<file path="config.mk">
export PLATFORM = ihp-sg13g2
export DESIGN_NAME = mem_arbiter_flat
export DESIGN_NICKNAME = d
export VERILOG_FILES = /design/src/rtl/mem_arb_pkg.sv /design/src/rtl/mem_arb_if.sv /design/src/rtl/mem_arb_rr.sv /design/src/rtl/mem_arbiter.sv /design/src/flat_wrapper.sv
export SDC_FILE = /design/constraint.sdc
export NUM_CORES = 1
export LEC_CHECK = 0
export BUFFER_PORTS_ARGS = -buffer_cell sg13g2_buf_4
export CAP_MARGIN = 20
export CORE_ASPECT_RATIO = 0.5
export CORE_MARGIN = 20
export CORE_UTILIZATION = 30
export CTS_CLUSTER_DIAMETER = 60
export DETAILED_ROUTE_END_ITERATION = 7
export PLACE_DENSITY = 0.65
export SYNTH_ARGS = -nofsm -noshare
export SYNTH_HDL_FRONTEND = slang
export SYNTH_SLANG_ARGS = --single-unit
</file>
<file path="constraint.sdc">
create_clock -name clk -period 1.4 [get_ports clk]
set_input_delay 0.07 -clock clk [delete_from_list [all_inputs] [get_ports clk]]
set_output_delay 0.07 -clock clk [all_outputs]
set_load 0.005 [all_outputs]
</file>
<file path="src/rtl/mem_arb_pkg.sv">
// Shared types and helpers for the instruction/data memory arbiter.
// Holds the FSM and port encodings plus the byte-merge and fault-check functions.
package mem_arb_pkg;

  typedef enum logic [1:0] {
    IDLE = 2'd0,
    RMW  = 2'd1,
    RESP = 2'd2
  } state_t;

  typedef enum logic {
    INSTR = 1'b0,
    DATA  = 1'b1
  } port_t;

  localparam int WORD_BYTES = 4;

  // The memory has no byte enables, so each lane is taken from the new data or the old word.
  function automatic logic [31:0] merge_bytes(input logic [3:0]  be,
                                              input logic [31:0] wdata,
                                              input logic [31:0] old);
    logic [31:0] res;
    res = old;
    for (int b = 0; b < WORD_BYTES; b++) begin
      if (be[b]) res[8*b +: 8] = wdata[8*b +: 8];
    end
    return res;
  endfunction

  // Addresses arrive zero-extended to 64 bits so one function serves any ADDR_W/DEPTH.
  function automatic logic access_fault(input logic [63:0] addr,
                                        input logic [63:0] byte_limit,
                                        input logic        is_store,
                                        input logic [3:0]  be);
    return (addr[1:0] != 2'b00) || (addr >= byte_limit) || (is_store && (be == 4'h0));
  endfunction

endpackage

</file>
<file path="src/rtl/mem_arb_if.sv">
// Request/response bundle between the core's fetch and load/store ports and the arbiter.
// master = core side, slave = arbiter side.
interface mem_arb_if #(
  parameter int ADDR_W = 32
);

  logic              i_req;
  logic [ADDR_W-1:0] i_addr;
  logic              i_ready;
  logic              i_rvalid;
  logic [31:0]       i_rdata;
  logic              i_err;

  logic              d_req;
  logic              d_we;
  logic [3:0]        d_be;
  logic [ADDR_W-1:0] d_addr;
  logic [31:0]       d_wdata;
  logic              d_ready;
  logic              d_rvalid;
  logic [31:0]       d_rdata;
  logic              d_err;

  modport master (
    output i_req, i_addr,
    output d_req, d_we, d_be, d_addr, d_wdata,
    input  i_ready, i_rvalid, i_rdata, i_err,
    input  d_ready, d_rvalid, d_rdata, d_err
  );

  modport slave (
    input  i_req, i_addr,
    input  d_req, d_we, d_be, d_addr, d_wdata,
    output i_ready, i_rvalid, i_rdata, i_err,
    output d_ready, d_rvalid, d_rdata, d_err
  );

endinterface

</file>
<file path="src/rtl/mem_arb_rr.sv">
// Two-way round-robin grant between the fetch and data ports.
// On contention the port that did not win last time is granted; last_grant moves on every grant.
module mem_arb_rr
  import mem_arb_pkg::*;
(
  input  logic clk,
  input  logic rst_n,
  input  logic en,
  input  logic req_i,
  input  logic req_d,
  output logic gnt_i,
  output logic gnt_d
);

  port_t last_grant;

  always_comb begin
    gnt_i = 1'b0;
    gnt_d = 1'b0;
    if (en) begin
      if (req_i && req_d) begin
        if (last_grant == INSTR) gnt_d = 1'b1;
        else                     gnt_i = 1'b1;
      end else if (req_i) begin
        gnt_i = 1'b1;
      end else if (req_d) begin
        gnt_d = 1'b1;
      end
    end
  end

  always_ff @(posedge clk or negedge rst_n) begin
    if (!rst_n) begin
      last_grant <= DATA;
    end else if (gnt_i) begin
      last_grant <= INSTR;
    end else if (gnt_d) begin
      last_grant <= DATA;
    end
  end

endmodule

</file>
<file path="src/rtl/mem_arbiter.sv">
// Shares one single-port word memory between instruction fetch and load/store,
// converting byte addresses to word indices and doing sub-word stores as read-modify-write.
//
// state | meaning
// IDLE  | may accept one request; reads and full stores issue to memory in the accept cycle
// RMW   | partial store: old word is on mem_dout, write back the lane-merged word
// RESP  | rvalid pulse to the granted port; no new accept this cycle
module mem_arbiter
  import mem_arb_pkg::*;
#(
  parameter  int DEPTH  = 1024,
  parameter  int ADDR_W = 32,
  localparam int AW     = $clog2(DEPTH)
) (
  input  logic          clk,
  input  logic          rst_n,
  mem_arb_if.slave      bus,
  output logic          mem_cs,
  output logic          mem_we,
  output logic          mem_read,
  output logic [AW-1:0] mem_addr,
  output logic [31:0]   mem_din,
  input  logic [31:0]   mem_dout
);

  localparam logic [63:0] BYTE_LIMIT = 64'(DEPTH) * 64'(WORD_BYTES);

  state_t state_q, state_d;

  port_t       port_q;
  logic        we_q;
  logic        err_q;
  logic [3:0]  be_q;
  logic [31:0] wdata_q;
  logic [AW-1:0] widx_q;

  logic              gnt_i, gnt_d, accept, idle_en;
  logic [ADDR_W-1:0] acc_addr;
  logic              acc_we, acc_fault, acc_full;
  logic [AW-1:0]     acc_idx;
  logic              resp;
  logic [31:0]       rd_word;

  // Gating with rst_n keeps ready and mem_* low while reset is held, even with requests pending.
  assign idle_en = rst_n && (state_q == IDLE);

  mem_arb_rr u_rr (
    .clk   (clk),
    .rst_n (rst_n),
    .en    (idle_en),
    .req_i (bus.i_req),
    .req_d (bus.d_req),
    .gnt_i (gnt_i),
    .gnt_d (gnt_d)
  );

  assign accept    = gnt_i | gnt_d;
  assign acc_addr  = gnt_d ? bus.d_addr : bus.i_addr;
  assign acc_we    = gnt_d & bus.d_we;
  assign acc_full  = (bus.d_be == 4'hF);
  assign acc_idx   = acc_addr[AW+1:2];
  assign acc_fault = access_fault(64'(acc_addr), BYTE_LIMIT, acc_we, bus.d_be);

  assign bus.i_ready = gnt_i;
  assign bus.d_ready = gnt_d;

  always_ff @(posedge clk or negedge rst_n) begin
    if (!rst_n) begin
      state_q <= IDLE;
    end else begin
      state_q <= state_d;
    end
  end

  always_ff @(posedge clk or negedge rst_n) begin
    if (!rst_n) begin
      port_q  <= DATA;
      we_q    <= 1'b0;
      err_q   <= 1'b0;
      be_q    <= 4'h0;
      wdata_q <= '0;
      widx_q  <= '0;
    end else if (accept) begin
      port_q  <= gnt_i ? INSTR : DATA;
      we_q    <= acc_we;
      err_q   <= acc_fault;
      be_q    <= bus.d_be;
      wdata_q <= bus.d_wdata;
      widx_q  <= acc_idx;
    end
  end

  always_comb begin
    state_d  = state_q;
    mem_cs   = 1'b0;
    mem_we   = 1'b0;
    mem_read = 1'b0;
    mem_addr = '0;
    mem_din  = '0;
    unique case (state_q)
      IDLE: begin
        if (accept) begin
          state_d = RESP;
          if (!acc_fault) begin
            mem_cs   = 1'b1;
            mem_addr = acc_idx;
            if (acc_we && acc_full) begin
              mem_we  = 1'b1;
              mem_din = bus.d_wdata;
            end else begin
              mem_read = 1'b1;
              if (acc_we) state_d = RMW;
            end
          end
        end
      end
      RMW: begin
        mem_cs   = 1'b1;
        mem_we   = 1'b1;
        mem_addr = widx_q;
        mem_din  = merge_bytes(be_q, wdata_q, mem_dout);
        state_d  = RESP;
      end
      RESP: begin
        state_d = IDLE;
      end
      default: begin
        state_d = IDLE;
      end
    endcase
  end

  assign resp    = (state_q == RESP);
  // Only a non-faulting read leaves valid data on mem_dout; stores and faults return zero.
  assign rd_word = (resp && !we_q && !err_q) ? mem_dout : 32'h0;

  assign bus.i_rvalid = resp && (port_q == INSTR);
  assign bus.d_rvalid = resp && (port_q == DATA);
  assign bus.i_err    = bus.i_rvalid && err_q;
  assign bus.d_err    = bus.d_rvalid && err_q;
  assign bus.i_rdata  = bus.i_rvalid ? rd_word : 32'h0;
  assign bus.d_rdata  = bus.d_rvalid ? rd_word : 32'h0;

endmodule

</file>
<file path="src/flat_wrapper.sv">
// flat-port wrapper written by rule: the top's interface ports become plain ports
module mem_arbiter_flat import mem_arb_pkg::*;
#(
  parameter  int DEPTH  = 1024,
  parameter  int ADDR_W = 32,
  localparam int AW     = $clog2(DEPTH)
)
  (clk, rst_n, mem_cs, mem_we, mem_read, mem_addr, mem_din, mem_dout, bus_i_req, bus_i_addr, bus_d_req, bus_d_we, bus_d_be, bus_d_addr, bus_d_wdata, bus_i_ready, bus_i_rvalid, bus_i_rdata, bus_i_err, bus_d_ready, bus_d_rvalid, bus_d_rdata, bus_d_err);
  mem_arb_if #(.ADDR_W(ADDR_W)) bus_i ();
  input  logic clk;
  input  logic rst_n;
  output logic mem_cs;
  output logic mem_we;
  output logic mem_read;
  output logic [AW-1:0] mem_addr;
  output logic [31:0] mem_din;
  input  logic [31:0] mem_dout;
  input wire logic [$bits(bus_i.i_req)-1:0] bus_i_req;
  input wire logic [$bits(bus_i.i_addr)-1:0] bus_i_addr;
  input wire logic [$bits(bus_i.d_req)-1:0] bus_d_req;
  input wire logic [$bits(bus_i.d_we)-1:0] bus_d_we;
  input wire logic [$bits(bus_i.d_be)-1:0] bus_d_be;
  input wire logic [$bits(bus_i.d_addr)-1:0] bus_d_addr;
  input wire logic [$bits(bus_i.d_wdata)-1:0] bus_d_wdata;
  output wire logic [$bits(bus_i.i_ready)-1:0] bus_i_ready;
  output wire logic [$bits(bus_i.i_rvalid)-1:0] bus_i_rvalid;
  output wire logic [$bits(bus_i.i_rdata)-1:0] bus_i_rdata;
  output wire logic [$bits(bus_i.i_err)-1:0] bus_i_err;
  output wire logic [$bits(bus_i.d_ready)-1:0] bus_d_ready;
  output wire logic [$bits(bus_i.d_rvalid)-1:0] bus_d_rvalid;
  output wire logic [$bits(bus_i.d_rdata)-1:0] bus_d_rdata;
  output wire logic [$bits(bus_i.d_err)-1:0] bus_d_err;
  assign bus_i.i_req = bus_i_req;
  assign bus_i.i_addr = bus_i_addr;
  assign bus_i.d_req = bus_d_req;
  assign bus_i.d_we = bus_d_we;
  assign bus_i.d_be = bus_d_be;
  assign bus_i.d_addr = bus_d_addr;
  assign bus_i.d_wdata = bus_d_wdata;
  assign bus_i_ready = bus_i.i_ready;
  assign bus_i_rvalid = bus_i.i_rvalid;
  assign bus_i_rdata = bus_i.i_rdata;
  assign bus_i_err = bus_i.i_err;
  assign bus_d_ready = bus_i.d_ready;
  assign bus_d_rvalid = bus_i.d_rvalid;
  assign bus_d_rdata = bus_i.d_rdata;
  assign bus_d_err = bus_i.d_err;
  mem_arbiter #(.DEPTH(DEPTH), .ADDR_W(ADDR_W)) u_core (.clk(clk), .rst_n(rst_n), .bus(bus_i), .mem_cs(mem_cs), .mem_we(mem_we), .mem_read(mem_read), .mem_addr(mem_addr), .mem_din(mem_din), .mem_dout(mem_dout));
endmodule
</file>
==> results.md <==
- Status: finished, violations left
- Failing checks: negative setup slack
- Die ar.: 0.03585 mm²
- Detail Route Antenna Nets: 0
- Via Count: 3863
- Total grt overflow: 0
- Most common cell after layout, fill and taps aside: buf_4
- Final hold vios: 0
- CP endpoint kind: primary output
- CTS tree: built
- Top-Level Pins: 252
- TritonCTS buffer count: 9
- First-pass GRT wire length: 32590 µm
- CP Launch Point: u_core.u_rr.last_grant
- TNS Setup: -0.2038 ns
- Avg Vias per Cell: 5.263
- Final Setup Violations: 26
- Period utilisation layout: 101.9%
- GRT Overall Usage: 8.060%
- PwrDens: 365.7 mW/mm²
- Layout area overhead: 66.84%
- HP Start: bus_d_wdata[27]
- Final Util: 53.15%
- Nets: 868
- Synth Area per Inst: 15.17 µm²
- Register area share after synthesis: 38.30%
- Syn_nets: 567
- Clock Skew: 0.004867 ns
- Setup WS post-layout: -0.02724 ns
- Synth Instances: 430
- Clock Sinks: 51
- Final WL: 22300 µm
- Final Wtd Congestion: 0.5250
- Yosys reg bits: 51
- Die H: 144.3 µm
- Die W: 248.5 µm
- Largest net degree at the start of global routing: 9
- Finished Layout Cells: 734
- Max-fanout violation count: 0
- # diodes: 0
- Metal3 Use GR: 10.49%
- Metal2 GRT Util: 23.18%
- Number of global-route vias before repair: 4162
- Initial Utilization: 31.86%
- CTS H-Tree Depth: 3
- Worst Path Max Fanout: 4
- R2R setup slack: 0.23 ns
- Root Driver: buf_8
- Initial antenna violation count: 0
- Std-Cell Rows: 26
- Worst Tran Pin Value: 0.2457 ns
- # DRC: 0
- Clock transition at path regs: 0.03 ns
- Placed Cells: 704
- # hold bufs at CTS: 0
- Max-cap violations: 0
- Buffers on Ports: 251
- 1st-iter DRT viols: 164
- Critical path class: reg -> out
- Fmax: 0.7007 GHz
- CP Launch Type: register
- Critical Path RT: 1.33 ns
- Drt first pass iters: 4
- WL/cell: 30.38 µm
- Tapcells: 0
- Lkg Pwr: 707.2 nW
- Fin crit period: 1.427 ns
- Commonest cells after routing, fill and taps aside: buf_4 (246), and2_1 (68), buf_1 (52)
- Yosys cell types: 26
- Post-synthesis cell area: 0.006523 mm²
- Synth warnings: 1
- Core Region: 0.02047 mm²
- Worst reg2reg path startpoint: u_core.u_rr.last_grant
- GR peak layer: Metal2
- Fraction of final layout cells with drive strength greater than 1: 40.87%
- Skew-Pair Late Insertion Delay: 0.18 ns
- Slew Limit Fails: 0
- Rel. slew slack: 90.20%
- Unrepaired setup endpoints after global routing: yes
- Metal4 GRT Util: 0%
- Arr. time, crit path: 1.36 ns
- Maximum VDD drop: 0.008307 V
- Worst min path class: in -> reg
- CTS Buffer Depth: 2
- Post-DP HPWL: 19450 µm
-- Yosys cell counts --
cell | count | area, µm²
a21o_1 | 33 | 419.1
a21oi_1 | 33 | 299.4
nand2_1 | 54 | 391.9
nor2_1 | 8 | 58.06
and4_1 | 2 | 29.03
and3_1 | 6 | 76.20
a22oi_1 | 1 | 10.85
buf_1 | 27 | 196.0
or2_1 | 1 | 9.072
nor2b_2 | 1 | 12.70
buf_8 | 1 | 23.59
and2_1 | 68 | 616.9
dfrbpq_1 | 51 | 2498
nor4_2 | 1 | 21.77
nand2b_1 | 36 | 326.6
nand4_1 | 3 | 32.66
nor2b_1 | 3 | 27.22
nor4_1 | 11 | 119.8
mux2_1 | 47 | 852.8
buf_4 | 2 | 29.03
buf_16 | 4 | 181.4
nor2_2 | 1 | 10.89
buf_2 | 1 | 9.072
o21ai_1 | 21 | 190.5
nor3_1 | 1 | 9.072
inv_1 | 13 | 70.76
-- worst max-delay path: stages, from the launching register on --
cell and delay, ns:
dfrbpq_1 0.18, nand2b_1 0.07, nand4_1 0.14, buf_2 0.12, nor4_2 0.10, nor2b_2 0.18
buf_8 0.11, buf_2 0.09, a21o_1 0.11, buf_4 0.09
-- metal layers --
layer   share of wire, %  wire length, µm
Metal5                 0                0
Metal4               1.9              423
Metal3                33             7420
Metal2                65            14450
-- cells by family (layout without fill, tap and decap cells) --
| logic type | after synthesis | count (layout) | synth area share (%) |
|---|---|---|---|
| AND/OR/NAND/NOR | 196 | 196 | 26.70 |
| AO/OA/AOI/OAI | 88 | 88 | 14.10 |
| flip-flops | 51 | 51 | 38.30 |
| buffers and inverters | 48 | 352 | 7.816 |
| multiplexers | 47 | 47 | 13.07 |
-- repair_timing --
action | CTS | global route
pin swaps | 10 | 24
setup endpoints to repair | 38 | 95
cloned | 0 | 0
gates resized for setup | 14 | 33
setup buffers | 5 | 11
endpoints found under the hold margin | 0 | 0
-- power breakdown --
group / total [W] / internal, W / switching, W
clock: 0.000847 / 0.000484 / 0.000363
combinational: 0.000774 / 0.000485 / 0.000289
sequential: 0.00236 / 0.00227 / 0.0000919
-- final timing paths --
path                                           end  cells past startpoint
max in group asynchronous       u_core.wdata_q[11]                      4
worst min-delay path            u_core.wdata_q[27]                      2
worst min register to register    u_core.widx_q[6]                      2
worst max-delay path                   mem_din[30]                      9
worst max register to register        u_core.err_q                      9
min in group asynchronous         u_core.widx_q[2]                      1
-- through the flow --
stage | total power, W | worst slack, ns | instance area [µm²] | hold slack, ns
detailed placement | 0.003120 | 0.03388 | 10230 | 0.2691
global route | 0.004141 | -0.1118 | 10880 | 0.07480
floorplan | 0.002745 | 0.1882 | 6523 | 0.1670
global placement | 0.003105 | 0.05696 | 10230 | 0.2684
finish | 0.003980 | -0.02724 | 10880 | 0.09105
CTS | 0.003973 | -0.02378 | 10610 | 0.07746
-- state kept, by name, indices dropped and copies added (netlist names) --
signal and count:
u_core.wdata_q 32, u_core.widx_q 10, u_core.u_rr.last_grant 1, u_core.we_q 1, u_core.err_q 1, u_core.state_q 2, u_core.be_q 4
-- area by class of cell --
| class | count | area, µm² |
|---|---|---|
| flip-flops and latches | 51 | 2498 |
| repair buffers | 325 | 4512 |
| clock buffers | 9 | 212.3 |
| inverters | 13 | 70.76 |
| multi-input cells | 331 | 3562 |
| clock inverters | 5 | 27.22 |
| fillers | 1171 | 9591 |
Note: power is estimated with default switching activity, not from simulation.
